## src/rtl/fetch_pkg.sv

```systemverilog
// -----------------------------------------------------------------------------
// fetch_pkg
// Shared defaults and types for the instruction fetch queue.
//   ADDR_WIDTH_DEF  : fetch address width (word addressed)
//   INSTR_WIDTH_DEF : instruction word width
//   DEPTH_DEF       : fetch FIFO entries (power of two, >= 2)
//   RESET_PC_DEF    : first fetch address after reset
//   fetch_addr_t    : word address type
//   instr_t         : instruction word type
//   cnt_width()     : width of a counter that must hold 0..depth inclusive
// -----------------------------------------------------------------------------
package fetch_pkg;

    localparam int ADDR_WIDTH_DEF  = 16;
    localparam int INSTR_WIDTH_DEF = 32;
    localparam int DEPTH_DEF       = 4;

    typedef logic [ADDR_WIDTH_DEF-1:0]  fetch_addr_t;
    typedef logic [INSTR_WIDTH_DEF-1:0] instr_t;

    localparam fetch_addr_t RESET_PC_DEF = 16'h0000;

    function automatic int cnt_width(input int depth);
        return $clog2(depth) + 1;
    endfunction

endpackage

```

## src/rtl/fetch_fifo.sv

```systemverilog
// -----------------------------------------------------------------------------
// fetch_fifo
// Synchronous DEPTH-entry FIFO holding returned instruction words.
//   clock, reset_n : clock and asynchronous active-low reset
//   push/push_data : write an entry at the tail
//   pop            : remove the head entry (ignored when empty)
//   flush          : empty the FIFO; overrides push and pop in the same cycle
//   head_data      : current head entry (only meaningful when !empty)
//   count          : number of stored entries, 0..DEPTH
//   empty          : no entries stored
// Push and pop in the same cycle are allowed at any occupancy, including full.
// -----------------------------------------------------------------------------
module fetch_fifo
    import fetch_pkg::*;
#(
    parameter int WIDTH = INSTR_WIDTH_DEF,
    parameter int DEPTH = DEPTH_DEF,
    localparam int PW   = $clog2(DEPTH),
    localparam int CW   = cnt_width(DEPTH)
) (
    input  logic             clock,
    input  logic             reset_n,
    input  logic             push,
    input  logic [WIDTH-1:0] push_data,
    input  logic             pop,
    input  logic             flush,
    output logic [WIDTH-1:0] head_data,
    output logic [CW-1:0]    count,
    output logic             empty
);

    logic [WIDTH-1:0] mem_q [DEPTH];
    logic [PW-1:0]    rd_ptr_q;
    logic [PW-1:0]    wr_ptr_q;
    logic [CW-1:0]    count_q;
    logic             full;
    logic             do_pop;
    logic             do_push;

    assign empty     = (count_q == '0);
    assign full      = (count_q == CW'(DEPTH));
    assign count     = count_q;
    assign head_data = mem_q[rd_ptr_q];

    // A push into a full FIFO is only legal when the head leaves in the same
    // cycle; the slot being freed is the one the write pointer lands on.
    assign do_pop  = pop && !empty && !flush;
    assign do_push = push && !flush && (!full || do_pop);

    always_ff @(posedge clock or negedge reset_n) begin
        if (!reset_n) begin
            rd_ptr_q <= '0;
            wr_ptr_q <= '0;
            count_q  <= '0;
        end else if (flush) begin
            rd_ptr_q <= '0;
            wr_ptr_q <= '0;
            count_q  <= '0;
        end else begin
            if (do_pop)  rd_ptr_q <= rd_ptr_q + PW'(1);
            if (do_push) wr_ptr_q <= wr_ptr_q + PW'(1);
            count_q <= count_q + CW'(do_push) - CW'(do_pop);
        end
    end

    // Storage needs no reset: an entry is only read after it has been written.
    always_ff @(posedge clock) begin
        if (do_push) mem_q[wr_ptr_q] <= push_data;
    end

endmodule

```

## src/rtl/fetch_queue.sv

```systemverilog
// -----------------------------------------------------------------------------
// fetch_queue
// Issues sequential word fetches to instruction memory starting at RESET_PC or
// the latest redirect target, buffers in-order responses and hands
// instruction/address pairs to decode.
//   clock, reset_n        : clock and asynchronous active-low reset
//   redirect_valid/_pc    : load a new fetch address; flushes everything in flight
//   mem_req_valid/_ready  : fetch request channel, mem_req_addr is the word address
//   mem_rsp_valid/_data   : in-order read data, no backpressure
//   instr_valid/_ready    : decode channel, instr_data/instr_pc describe the head
//
// Handshakes: a transfer happens in a cycle where valid and ready are both
// high. valid never depends on ready. mem_req_valid and mem_req_addr are
// combinational from internal state and redirect_valid; instr_valid, instr_data
// and instr_pc are purely registered state.
//
// Credit scheme: a request is only issued while FIFO occupancy plus requests in
// flight is below DEPTH, so every response has a FIFO slot reserved for it.
// After a redirect, drop_count counts the stale responses still to come back.
// -----------------------------------------------------------------------------
module fetch_queue
    import fetch_pkg::*;
#(
    parameter int ADDR_WIDTH             = ADDR_WIDTH_DEF,
    parameter int INSTR_WIDTH            = INSTR_WIDTH_DEF,
    parameter int DEPTH                  = DEPTH_DEF,
    parameter logic [ADDR_WIDTH-1:0] RESET_PC = RESET_PC_DEF
) (
    input  logic                   clock,
    input  logic                   reset_n,
    input  logic                   redirect_valid,
    input  logic [ADDR_WIDTH-1:0]  redirect_pc,
    output logic                   mem_req_valid,
    input  logic                   mem_req_ready,
    output logic [ADDR_WIDTH-1:0]  mem_req_addr,
    input  logic                   mem_rsp_valid,
    input  logic [INSTR_WIDTH-1:0] mem_rsp_data,
    output logic                   instr_valid,
    input  logic                   instr_ready,
    output logic [INSTR_WIDTH-1:0] instr_data,
    output logic [ADDR_WIDTH-1:0]  instr_pc
);

    localparam int CW = cnt_width(DEPTH);

    logic [ADDR_WIDTH-1:0] fetch_pc_q;
    logic [ADDR_WIDTH-1:0] deliver_pc_q;
    logic [CW-1:0]         outstanding_q;
    logic [CW-1:0]         outstanding_d;
    logic [CW-1:0]         drop_count_q;
    logic [CW-1:0]         drop_count_d;
    logic [CW-1:0]         fifo_count;
    logic                  fifo_empty;
    logic [CW:0]           credit_used;
    logic                  req_fire;
    logic                  rsp_fire;
    logic                  rsp_drop;
    logic                  fifo_push;
    logic                  fifo_pop;

    // ------------------------------------------------------------------
    // Request side
    // ------------------------------------------------------------------
    assign credit_used   = {1'b0, fifo_count} + {1'b0, outstanding_q};
    // reset_n gates the request so nothing is offered while reset is held.
    assign mem_req_valid = reset_n && !redirect_valid &&
                           (credit_used < (CW+1)'(DEPTH));
    assign mem_req_addr  = fetch_pc_q;
    assign req_fire      = mem_req_valid && mem_req_ready;

    // ------------------------------------------------------------------
    // Response side: a response with nothing outstanding is illegal and
    // ignored so the counters cannot underflow.
    // ------------------------------------------------------------------
    assign rsp_fire  = mem_rsp_valid && (outstanding_q != '0);
    assign rsp_drop  = rsp_fire && (drop_count_q != '0);
    // A response landing in a redirect cycle belongs to the old stream.
    assign fifo_push = rsp_fire && !rsp_drop && !redirect_valid;

    // ------------------------------------------------------------------
    // Delivery side
    // ------------------------------------------------------------------
    assign instr_valid = !fifo_empty;
    assign instr_pc    = deliver_pc_q;
    assign fifo_pop    = instr_valid && instr_ready && !redirect_valid;

    fetch_fifo #(
        .WIDTH (INSTR_WIDTH),
        .DEPTH (DEPTH)
    ) u_fifo (
        .clock     (clock),
        .reset_n   (reset_n),
        .push      (fifo_push),
        .push_data (mem_rsp_data),
        .pop       (fifo_pop),
        .flush     (redirect_valid),
        .head_data (instr_data),
        .count     (fifo_count),
        .empty     (fifo_empty)
    );

    // ------------------------------------------------------------------
    // Counters. On a redirect every request still in flight after this
    // cycle's accept/response becomes stale, so drop_count takes the
    // updated outstanding value; a response already dropped this cycle is
    // naturally excluded because it has left outstanding.
    // ------------------------------------------------------------------
    always_comb begin
        outstanding_d = outstanding_q + CW'(req_fire) - CW'(rsp_fire);
        drop_count_d  = drop_count_q - CW'(rsp_drop);
        if (redirect_valid) begin
            drop_count_d = outstanding_d;
        end
    end

    always_ff @(posedge clock or negedge reset_n) begin
        if (!reset_n) begin
            fetch_pc_q    <= RESET_PC;
            deliver_pc_q  <= RESET_PC;
            outstanding_q <= '0;
            drop_count_q  <= '0;
        end else begin
            outstanding_q <= outstanding_d;
            drop_count_q  <= drop_count_d;
            if (redirect_valid) begin
                fetch_pc_q   <= redirect_pc;
                deliver_pc_q <= redirect_pc;
            end else begin
                if (req_fire) fetch_pc_q   <= fetch_pc_q + ADDR_WIDTH'(1);
                if (fifo_pop) deliver_pc_q <= deliver_pc_q + ADDR_WIDTH'(1);
            end
        end
    end

    // ------------------------------------------------------------------
    // Protocol and credit invariants
    // ------------------------------------------------------------------
    a_rsp_has_request: assert property (@(posedge clock) disable iff (!reset_n)
        mem_rsp_valid |-> (outstanding_q != '0));
    a_credit_bound: assert property (@(posedge clock) disable iff (!reset_n)
        credit_used <= (CW+1)'(DEPTH));
    a_drop_bound: assert property (@(posedge clock) disable iff (!reset_n)
        drop_count_q <= outstanding_q);

endmodule

```

## config.mk

```make
export PLATFORM = asap7
export DESIGN_NAME = fetch_queue
export DESIGN_NICKNAME = d
export VERILOG_FILES = /design/src/rtl/fetch_pkg.sv /design/src/rtl/fetch_fifo.sv /design/src/rtl/fetch_queue.sv
export SDC_FILE = /design/constraint.sdc
export NUM_CORES = 1
export LEC_CHECK = 0
export ABC_AREA = 1
export CORE_UTILIZATION = 43
export CORNER = WC
export DETAILED_ROUTE_END_ITERATION = 16
export DONT_BUFFER_PORTS = 1
export MAX_ROUTING_LAYER = M5
export PLACE_DENSITY_LB_ADDON = 0.2
export SETUP_SLACK_MARGIN = 10.0
export SYNTH_ARGS = -nofsm -noshare
export SYNTH_HDL_FRONTEND = slang
export SYNTH_HIERARCHICAL = 1
export SYNTH_MINIMUM_KEEP_SIZE = 0
export SYNTH_SLANG_ARGS = --single-unit
```

## constraint.sdc

```tcl
# times in ps, capacitances in fF
create_clock -name clock -period 1132 [get_ports clock]
set_input_delay 339.6 -clock clock [delete_from_list [all_inputs] [get_ports clock]]
set_output_delay 339.6 -clock clock [all_outputs]
set_load 2 [all_outputs]
```

**Word-level counts from Yosys, hierarchy flattened**

Memory sizes are Yosys's and may differ from the RTL's.
Cells that the tools add are included.

- Register bits after elaboration: 45
- Memory bits (writable): 128
- Input port bits: 54
- Output and inout port bits: 66
- Word-level logic and storage cells: 57
- Memories kept: 1

- $add $sub $neg: 10
- $lt $le $gt $ge: 1
- Equal/unequal tests: 1
- Mux-type cells: 12
- Reduce and logical (&&, ||, !) cells: 25

Memories:

| memory | words | bits a word | read ports | clocked after Yosys merged registers in | wr ports | RTL line | text |
|---|---|---|---|---|---|---|---|
| u_fifo.mem_q | 4 | 32 | 1 | 0 | 1 | fetch_fifo.sv:32 | `logic [WIDTH-1:0] mem_q [DEPTH];` |

Operator list:

| cell | number |
|---|---|
| two-way mux 16 bit | 4 |
| adder 16 x 1 -> 16 bit, second input constant | 2 |
| logical AND 1 bit | 13 |
| subtractor 3 x 1 -> 3 bit | 3 |
| two-way mux 2 bit | 4 |
| nonzero test 2 bit | 4 |
| adder 3 x 1 -> 3 bit | 2 |
| two-way mux 3 bit | 2 |
| nonzero test 3 bit | 2 |
| adder 2 x 1 -> 2 bit, second input constant | 2 |
| adder 3 x 3 -> 4 bit | 1 |
| logical NOT 1 bit | 4 |
| < comparator 4 x 3 -> 1 bit, second input constant | 1 |
| == test 3 bit, second input constant | 1 |
| logical NOT 3 bit | 1 |
| two-way mux 1 bit | 2 |
| logical OR 1 bit | 1 |

**Longest topological paths before layout**

Gate-level depths: netlist of the first run.

- Word-level depth: 11
- Mapped depth: 12
- Gate-level depth less buffers: 12

**Hierarchy**

Netlist of the first run, hierarchy kept.

By module, submodules not included:

| module | instances | cells each | area each (um2) | seq. area each (um2) |
|---|---|---|---|---|
| fetch_fifo | 1 | 645 | 91.621 | 39.978 |
| fetch_queue | 1 | 301 | 39.424 | 14.405 |

**Worst setup path before layout of the first run**

OpenSTA, ideal clock, no wires.

- Path type: input to output
- Start point: in reset_n
- End point: out mem_req_valid
- Arrival: 426.1 ps
- Data required time: 792.4 ps
- Slack: 366.3 ps
- Stages: 3
- Buffers on the path: 0
- Cell sequence: AND2x2 NAND3x1 NOR2x2

- Longest elaborated chain between the ends: 2

Ends and longest elaborated chain:

| element | RTL line | text |
|---|---|---|
| from (decl) | fetch_queue.sv:30 | `input logic reset_n,` |
| logical AND 1 bit (2 in a row) | fetch_queue.sv:66 | `assign mem_req_valid = reset_n && !redirect_valid &&` |
| to (decl) | fetch_queue.sv:33 | `output logic mem_req_valid,` |

Every way passes these cells.

**Final worst setup path of the first run**

- Start point: reg u_fifo.rd_ptr_q[0]
- End point: out instr_data[3]

- Longest elaborated chain between the ends: 1

Ends and longest elaborated chain:

| element | RTL line | text |
|---|---|---|
| from (decl) | fetch_fifo.sv:33 | `logic [PW-1:0] rd_ptr_q;` |
| from (signal assigned) | fetch_fifo.sv:60 | `if (do_pop) rd_ptr_q <= rd_ptr_q + PW'(1);` |
| memory read (4 x 32 bit) | -- |  |
| to (decl) | fetch_queue.sv:40 | `output logic [INSTR_WIDTH-1:0] instr_data,` |

Every way passes these cells.

==> run_results.csv, run 1 <==
group,metric,value,unit
setup_path,setup.worst_path.end,"instr_data[3]",
pwr,p_per_area,3200,nW/um2
timing,relSlewSlack,28.6,%
clock_network,htreeDepth,4,
clock_network,cts.repair.resized,0,
clock_network,cts_tree,"done",
setup_path,cp-startpoint,"u_fifo/rd_ptr_q[0]$_DFFE_PN0P_",
cells_and_area,drive_gt1_share,12.0,%
clock_network,hold_buffers,0,
synthesis,ys_seq_elements,173,
global_routing,grt_pass1_vias,7431,
clock_network,cts_setup_buffers,0,
clock_network,cts_root_buffer,"BUFx4",
clock_network,cts_sinks,173,
setup_path,r2r_end,"u_fifo/mem_q[0][26]$_DFFE_PP_",
synthesis,synth_top_area_share,28.5,%
setup_path,max_stage_delay,148,ps
drt,detail_route.first_pass.iterations,4,
synthesis,ys_types,38,
global_routing,gr-total-overflow,0,
timing,final.min_clock_period,951,ps
setup_path,cp_common_cell,"AO21x1",
clock_network,path_clk_slew,30,ps
place,io_buffers,0,
drt,drt-wirelength-per-cell,2.16,um
setup_path,start_kind,"flop",
die,dieArea,379,um2
place,place_hpwl,1660,um
synthesis,postSynth.asyncResetShare,26.0,%
timing,tightestPinTransition,229,ps
synthesis,yosysSeqAreaShare,41.5,%
timing,finalHoldViolations,0,
setup_path,criticalPathCategory,"reg2out",
timing,min_period_over_period,84.0,%
cells_and_area,seq_area,54.4,um2
cells_and_area,areaGrowthSynthToFinish,3.79,%
drt,drc,0,
cells_and_area,multi_input_area,65.6,um2
die,io_pins,120,
synthesis,synthFlopType,"DFFHQNx1",
die,fp.dieW,19.5,um
drt,routed_wl,2380,um
global_routing,grt_max_degree,59,
die,die_h,19.5,um
drt,avgViaCountPerCell,7.07,
timing,holdWs,74.5,ps
die,fp-row-count,64,
timing,fmax,1050,MHz
cells_and_area,diodes,0,
setup_path,cp.required,792,ps
synthesis,syn_inst,946,
drt,drtAntennaViolNets,0,
setup_path,end_kind,"output port",
timing,finalSetupTns,0,ps
timing,worst_clock_skew,9.79,ps
cells_and_area,fillers,1560,
timing,finalSetupViolations,0,
die,start_util,43.6,%
setup_path,crit_chain,"INVx3 -> BUFx2 -> AO21x1 -> AO21x1 -> NAND2x1",
synthesis,yosys-top-cells-area,"DFFHQNx1 (28%), OAI21x1 (13%), DFFASRHQNx1 (13%)",
timing,rsz0062_at_grt,"no",
min_path,worstHoldPathType,"reg2reg",
clock_network,clk_latency,128,ps
clock_network,cts_buffer_depth,2,
drt,via_count,7782,
synthesis,ys.warnings.count,33,
synthesis,syn-cell-area,131,um2
setup_path,r2r_start,"u_fifo/count[1]$_DFF_PN0_",
timing,slew_violations,0,
pwr,vdd_drop_max,1.05,mV
synthesis,synth_top_area_cell,"DFFHQNx1",
global_routing,grt_pass1_wl,3800,um
cells_and_area,nNetsFinal,1017,
setup_path,cp_slowest_cell,"DFFASRHQNx1",
place,place_congestion,0.592,
clock_network,cts_buffers,17,
setup_path,rr_worst_depth,10,
synthesis,avgSynthCellArea,0.139,um2
run,cap_violations,0,
min_path,holdPathStages,1,
die,core,300,um2
global_routing,grt.total_usage,10.2,%
setup_path,r2r_setup_slack,340,ps
setup_path,cp.arrival,612,ps
run_status,status,"finished clean",
setup_path,critical_path.max_fanout,43,
pwr,p_leak,1450,nW
drt,dr.first_iter.drc_count,134,
[cell type report]
type,count,area share (%)
Clock buffer,19,3.12
Clock inverter,12,1.48
Inverter,65,2.28
Multi-Input combinational cell,650,48.2
Sequential cell,173,40.0
Tap cell,128,2.74
Tie cell,45,1.45
Timing Repair Buffer,9,0.729
[worst max-delay path, delay by kind of cell, from the launching register on]
family                 cells  cell delay (ps)
DFF                        1              148
and+or+nand+nor            1               28
AOI/OAI and AO/OA          2               86
buffers and inverters      2              206
[metal layers]
metal,part of all wire (%),track usage (%),routed length [um]
M2,40,16.6,949
M3,47,15.5,1130
M4,9.6,4.15,228
M5,3.1,2.11,75
M6,0,-,0
M7,0,-,0
[state kept, by name, summed over array words and instances (netlist names)]
name,count
instr_pc,16
drop_count_q,3
outstanding_q,3
u_fifo/mem_q,128
mem_req_addr,16
u_fifo/count,3
u_fifo/wr_ptr_q,2
u_fifo/rd_ptr_q,2
[cell usage after synthesis (9+ instances only)]
cell type / instances
NAND2x1: 188
BUFx6f: 13
NOR2x1: 28
BUFx12f: 15
OAI21x1: 150
AOI21x1: 19
NAND3x1: 9
INVx1: 56
AO21x1: 161
DFFASRHQNx1: 45
AND2x2: 22
BUFx2: 26
OA21x2: 12
DFFHQNx1: 128
XOR2x2: 13
[power by group]
| group | internal (mW) | total [mW] | switching [mW] |
|---|---|---|---|
| sequential | 0.182 | 0.204 | 0.0210 |
| clock | 0.0678 | 0.127 | 0.0589 |
| combinational | 0.0501 | 0.105 | 0.0543 |
[worst min path at each step]
stage	slack [ps]	end	from
after floorplan	73	u_fifo/mem_q[0][11]$_DFFE_PP_	u_fifo/mem_q[0][11]$_DFFE_PP_
after global placement	74	u_fifo/mem_q[1][20]$_DFFE_PP_	u_fifo/mem_q[1][20]$_DFFE_PP_
after detailed placement	75	u_fifo/mem_q[0][3]$_DFFE_PP_	u_fifo/mem_q[0][3]$_DFFE_PP_
after CTS	75	u_fifo/mem_q[1][12]$_DFFE_PP_	u_fifo/mem_q[1][12]$_DFFE_PP_
after global routing	76	u_fifo/mem_q[1][22]$_DFFE_PP_	u_fifo/mem_q[1][22]$_DFFE_PP_
final	74	u_fifo/mem_q[3][21]$_DFFE_PP_	u_fifo/mem_q[3][21]$_DFFE_PP_
[placed cells by master (no fill, tap or decap), types with 2 or more instances in the layout]
| master | count |
|---|---|
| INVx3 | 5 |
| AND3x2 | 3 |
| AO21x1 | 161 |
| NOR2x2 | 4 |
| AOI22x1 | 4 |
| FAx1 | 2 |
| OR3x1 | 5 |
| DFFASRHQNx1 | 45 |
| BUFx10 | 16 |
| INVx5 | 2 |
| AND3x1 | 6 |
| NAND3x1 | 9 |
| NAND2x2 | 5 |
| BUFx5 | 2 |
| NAND2x1 | 188 |
| AND4x1 | 2 |
| INVx1 | 54 |
| DFFHQNx1 | 128 |
| OA21x2 | 12 |
| NOR2x1 | 28 |
| BUFx6f | 3 |
| XOR2x2 | 13 |
| INVx4 | 4 |
| BUFx3 | 2 |
| AO221x1 | 3 |
| AND2x2 | 22 |
| INVx2 | 7 |
| TIEHIx1 | 45 |
| OAI21x1 | 150 |
| AOI21x1 | 19 |
| BUFx2 | 2 |
| CKINVDCx5p33 | 2 |
| OR2x2 | 3 |
| BUFx24 | 2 |
| NOR3x1 | 4 |
[stage by stage]
step                setup slack (ps)  cell area, um2  std cells  total power [mW]  util, %
global placement                 243             130       1070             0.314     43.2
detailed placement               239             130       1070             0.315     43.2
global route                     141             136       1101             0.451     45.3
finish                           181             136       1101             0.436     45.3
floorplan                        366             133        989             0.306        -
CTS                              170             136       1101             0.440     45.3
[cells by family after synthesis]
group                      after synthesis  share of synthesized area [%]
AOI/OAI and AO/OA                      352                           27.8
and+or+nand+nor                        282                           20.3
DFF                                    173                           41.5
buffers and inverters                  121                           8.39
xor gates and xnor gates                13                           1.59
adders and majority gates                3                          0.412
other                                    2                         0.0668
No activity file was read; power rests on OpenSTA's default activity.
==> run 2, diff against run 1 <==
clock period = 793 ps   (was 1132 ps; I/O delays follow)
==> run 2 against run 1 <==
  * Non-clock buffer count increased by 1
  * Cell area barely moved
  * Count of clock-buffer cells in the layout grew 4
  * Register-to-register slack got worse by 240 ps
  * Clock power grew 55%
  * Clock skew is 1.7 ps lower
  * Worst setup slack worse by 95 ps
  * Die area unchanged
  * Global-route usage rose by 0.19 points
  * Via count is 1.2% higher
  * Core utilization about the same
  * First-iteration DRC count rose by 12%
  * Critical path type unchanged
  * Critical endpoint is now instr_data[8]
  * Largest cell class unchanged
  * Largest power group unchanged
  * Highest routed layer unchanged
==> run_results.csv, run 2 (synthesis gave the netlist of run 1 again) <==
group,metric,value,unit
run_status,status,"finished clean",
cells_and_area,areaGrowthSynthToFinish,3.74,%
timing,slew_violations,0,
drt,dr_wl_m3,1160,um
timing,relSlewSlack,20.8,%
cells_and_area,layout_commonest_cell,"NAND2x1",
pwr,vdd_drop_max,1.33,mV
setup_path,max_stage_delay,120,ps
die,start_util,43.6,%
clock_network,cts_setup_buffers,0,
setup_path,cp_common_cell,"AO21x1",
global_routing,grt_pass1_wl,3830,um
timing,min_period_over_period,89.2,%
cells_and_area,drive_gt1_share,12.1,%
setup_path,start_kind,"flop",
drt,routed_wl,2430,um
drt,drtAntennaViolNets,0,
die,die_h,19.5,um
run,cap_violations,0,
global_routing,grt.total_usage,10.4,%
setup_path,end_kind,"output port",
clock_network,cts_root_buffer,"BUFx4",
place,place_area,130,um2
place,place_hpwl,1630,um
pwr,p_leak,1470,nW
clock_network,clk_latency,127,ps
cells_and_area,largest_reg_flops,128,
drt,drt-wirelength-per-cell,2.20,um
cells_and_area,multi_input_area,65.6,um2
clock_network,cts_buffers,17,
setup_path,cp.required,555,ps
drt,dr.first_iter.drc_count,150,
die,io_pins,120,
timing,worst_clock_skew,8.12,ps
timing,finalSetupTns,0,ps
drt,detail_route.first_pass.iterations,4,
setup_path,cp.arrival,470,ps
cells_and_area,layout_common_cells,"NAND2x1 (188), AO21x1 (161), OAI21x1 (150), DFFHQNx1 (128), INVx1 (54)",
cells_and_area,design_area,136,um2
die,fp-row-count,64,
global_routing,grt_max_degree,67,
drt,avgViaCountPerCell,7.14,
place,place_congestion,0.589,
clock_network,cts_buffer_depth,2,
drt,wl_m4,227,um
clock_network,path_clk_slew,25,ps
timing,rsz0062_at_grt,"no",
global_routing,grt_pass1_vias,7426,
cells_and_area,fillers,1562,
min_path,worstHoldPathType,"reg2reg",
clock_network,cts_sinks,173,
die,dieArea,379,um2
clock_network,cts_tree,"done",
cells_and_area,seq_area,54.4,um2
cells_and_area,regMostFlops,"u_fifo/mem_q",
clock_network,htreeDepth,4,
drt,wl_m2,957,um
timing,tightestPinTransition,253,ps
setup_path,crit_chain,"INVx3 -> AO21x1 -> AO21x1 -> NAND2x1",
cells_and_area,final_util,45.2,%
drt,via_count,7873,
cells_and_area,nNetsFinal,1018,
die,fp.dieW,19.5,um
place,io_buffers,0,
clock_network,hold_buffers,0,
setup_path,critical_path.max_fanout,65,
setup_path,cp_slowest_cell,"INVx3",
timing,finalSetupViolations,0,
drt,drc,0,
timing,fmax,1410,MHz
pwr,p_per_area,4690,nW/um2
clock_network,cts.repair.resized,0,
timing,final.min_clock_period,708,ps
timing,finalHoldViolations,0,
cells_and_area,diodes,0,
setup_path,criticalPathCategory,"reg2out",
global_routing,gr-total-overflow,0,
die,core,300,um2
-- run 2: cell type report --
type | instances | share of cell area (%)
sequential | 173 | 40.0
clock inverter | 8 | 0.547
multi-input combinational | 650 | 48.2
clock buffer | 23 | 3.94
tie | 45 | 1.45
inverter | 65 | 2.28
tap | 128 | 2.75
timing repair buffer | 10 | 0.794
-- run 2: per-stage QoR --
stage                     total power [mW]  cells  hold slack (ps)  setup slack [ps]
after floorplan                      0.436    989             72.8               135
after global placement               0.448   1071             74.5              95.7
after detailed placement             0.449   1071             75.3              94.8
after CTS                            0.643   1102             70.0              77.2
after global routing                 0.658   1102             63.8              56.1
final                                0.637   1102             74.7              85.3
-- run 2: final timing paths --
| check | slack (ps) | to | from | cells after the start |
|---|---|---|---|---|
| max in group asynchronous | 687 | u_fifo/count[2]$_DFF_PN0_ | reset_n | 0 |
| min in group asynchronous | 75 | mem_req_addr[14]$_DFFE_PN0P_ | reset_n | 0 |
| worst min register to register | 75 | u_fifo/mem_q[1][13]$_DFFE_PP_ | u_fifo/mem_q[1][13]$_DFFE_PP_ | 1 |
| worst min-delay path | 75 | u_fifo/mem_q[1][13]$_DFFE_PP_ | u_fifo/mem_q[1][13]$_DFFE_PP_ | 1 |
| worst max register to register | 100 | u_fifo/mem_q[2][5]$_DFFE_PP_ | u_fifo/count[1]$_DFF_PN0_ | 10 |
| worst max-delay path | 85 | instr_data[8] | u_fifo/rd_ptr_q[0]$_DFFE_PN0P_ | 4 |
-- run 2: power by group --
| group | internal (mW) | leakage (nW) | switching [mW] | total, mW |
|---|---|---|---|---|
| Clock | 0.117 | 125 | 0.0798 | 0.197 |
| Sequential | 0.260 | 525 | 0.0300 | 0.291 |
| Combinational | 0.0716 | 820 | 0.0774 | 0.150 |
| Total | 0.449 | 1470 | 0.187 | 0.637 |
-- run 2: critical path, delay by kind of cell (launching register included) --
| family | cells | cell delay, ps |
|---|---|---|
| buffers and inverters | 1 | 120 |
| flip-flops | 1 | 105 |
| AO/OA/AOI/OAI | 2 | 83 |
| AND/OR/NAND/NOR | 1 | 23 |
-- run 2: per-layer routing --
layer	track usage, %	up-vias	share of wire (%)
M4	3.84	88	9.3
M2	17.2	4354	39
M6	-	0	0
M3	15.7	322	48
M7	-	-	0
M5	2.38	0	3.4
M1	-	3109	-
==> run 3, diff against run 2 <==
clock period = 750 ps   (was 793 ps; I/O delays follow)
==> run 3 against run 2 <==
  * Die area stayed put
  * First-iteration DRC count is 1.3% higher
  * Worst setup slack worse by 39 ps
  * Clock skew is 0.31 ps higher
  * Core utilization is 0.10 points higher
  * Sequential power is 5% higher
  * Non-clock buffer count is 4 higher
  * Via count is 0.57% lower
==> run_results.csv, run 3 (synthesis gave the netlist of run 1 again) <==
group,metric,value,unit
setup_path,setup.worst_path.end,"instr_data[11]",
setup_path,r2r_start,"u_fifo/count[1]$_DFF_PN0_",
clock_network,cts_buffers,17,
drt,drt-wirelength-per-cell,2.18,um
drt,via_count,7828,
die,io_pins,120,
cells_and_area,areaGrowthSynthToFinish,3.97,%
drt,dr_wl_m3,1160,um
run_status,status,"finished clean",
min_path,worstHoldPathType,"in2async",
timing,final.min_clock_period,703,ps
timing,relSlewSlack,32.1,%
drt,dr.max_layer_used,"M5",
cells_and_area,multi_input_area,65.6,um2
clock_network,cts_buffer_depth,2,
drt,detail_route.first_pass.iterations,4,
clock_network,clk_latency,128,ps
global_routing,grt.total_usage,10.4,%
timing,slew_violations,0,
setup_path,start_kind,"flop",
setup_path,critical_path.max_fanout,66,
setup_path,cp_common_cell,"AO21x1",
cells_and_area,diodes,0,
run,cap_violations,0,
cells_and_area,largest_reg_flops,128,
clock_network,htreeDepth,4,
clock_network,hold_buffers,0,
setup_path,criticalPathCategory,"reg2out",
setup_path,cp.required,525,ps
timing,finalSetupTns,0,ps
cells_and_area,layout_commonest_cell,"NAND2x1",
global_routing,grt_pass1_wl,3830,um
place,io_buffers,0,
clock_network,cts_root_buffer,"BUFx4",
place,place_congestion,0.601,
setup_path,end_kind,"output port",
pwr,p_leak,1480,nW
pwr,finalPower,0.663,mW
cells_and_area,final_util,45.3,%
die,fp-row-count,64,
pwr,vdd_drop_max,1.27,mV
drt,wl_m2,930,um
clock_network,cts_tree,"done",
global_routing,gr-total-overflow,0,
cells_and_area,seq_area,54.4,um2
place,dp.cells,1075,
drt,wl_m4,247,um
timing,worst_clock_skew,8.43,ps
drt,drc,0,
timing,finalSetupViolations,0,
die,die_h,19.5,um
cells_and_area,fillers,1516,
setup_path,r2r_end,"u_fifo/mem_q[2][1]$_DFFE_PP_",
place,place_hpwl,1660,um
die,fp.dieW,19.5,um
timing,holdWs,63.1,ps
setup_path,r2r_setup_slack,111,ps
global_routing,grt_max_degree,67,
drt,dr.first_iter.drc_count,152,
setup_path,crit_chain,"BUFx5 -> AO21x1 -> AO21x1 -> NAND2x1",
timing,rsz0062_at_grt,"no",
setup_path,rr_worst_depth,10,
timing,tightestPinTransition,217,ps
setup_path,cp_slowest_cell,"DFFASRHQNx1",
clock_network,path_clk_slew,28,ps
die,core,300,um2
timing,finalHoldViolations,0,
setup_path,cp.arrival,478,ps
setup_path,max_stage_delay,112,ps
drt,routed_wl,2420,um
cells_and_area,drive_gt1_share,12.6,%
timing,min_period_over_period,93.8,%
drt,drtAntennaViolNets,0,
cells_and_area,regMostFlops,"u_fifo/mem_q",
die,dieArea,379,um2
timing,fmax,1420,MHz
die,start_util,43.6,%
cells_and_area,nNetsFinal,1022,
drt,avgViaCountPerCell,7.07,
clock_network,cts_sinks,173,
cells_and_area,stdcell_count,1107,
pwr,p_per_area,4870,nW/um2
global_routing,grt_pass1_vias,7491,
cells_and_area,layout_common_cells,"NAND2x1 (188), AO21x1 (161), OAI21x1 (150), DFFHQNx1 (128), INVx1 (54)",
setup_path,cp-startpoint,"u_fifo/rd_ptr_q[0]$_DFFE_PN0P_",
-- run 3: changes by cell type in the layout (fill, tap and decap cells not counted), sizes merged --
cell,delta
CKINVDC,+1
BUF,+5
INV,-1
-- run 3: per-layer routing --
metal	track usage, %	vias up
M1	-	3118
M2	16.5	4312
M3	15.8	320
M4	4.38	78
M5	2.32	0
M6	-	0
M7	-	-
-- run 3: through the flow --
step | area, um2 | worst slack, ps
after CTS | 136 | 25.1
final | 136 | 46.6
after global placement | 130 | 77.5
after detailed placement | 130 | 70.3
after global routing | 136 | 27.3
after floorplan | 133 | 105
-- run 3: how the worst min path moves through the flow --
stage          cells after the start                             to
2_1_floorplan                      1  u_fifo/mem_q[0][11]$_DFFE_PP_
5_1_grt                            0   mem_req_addr[14]$_DFFE_PN0P_
3_5_place_dp                       1  u_fifo/mem_q[3][25]$_DFFE_PP_
4_1_cts                            0   mem_req_addr[14]$_DFFE_PN0P_
3_3_place_gp                       1  u_fifo/mem_q[3][18]$_DFFE_PP_
6_report                           0   mem_req_addr[14]$_DFFE_PN0P_
-- run 3: area by class of cell --
class / count / area share (%)
clock buffer: 24 / 3.61
clock inverter: 8 / 0.760
inverter: 65 / 2.29
multi-input combinational: 650 / 48.1
sequential: 173 / 39.9
tap: 128 / 2.74
tie: 45 / 1.44
timing repair buffer: 14 / 1.11
-- run 3: power by group --
group	leakage, nW	switching (mW)	internal [mW]	total, mW
registers	525	0.0314	0.275	0.307
logic	839	0.0810	0.0757	0.158
clock network	116	0.0861	0.112	0.199
total	1480	0.199	0.463	0.663
-- run 3: critical path, delay by kind of cell, from the launching register on --
family,cells,cell delay [ps]
flip-flops,1,112
buffers and inverters,1,98
AO/OA/AOI/OAI,2,91
AND/OR/NAND/NOR,1,35
-- run 3: repair_timing --
item / in CTS / in global routing
gates resized for setup: 0 / 1
setup buffers: 0 / 0
endpoints found under the setup margin: 0 / 5
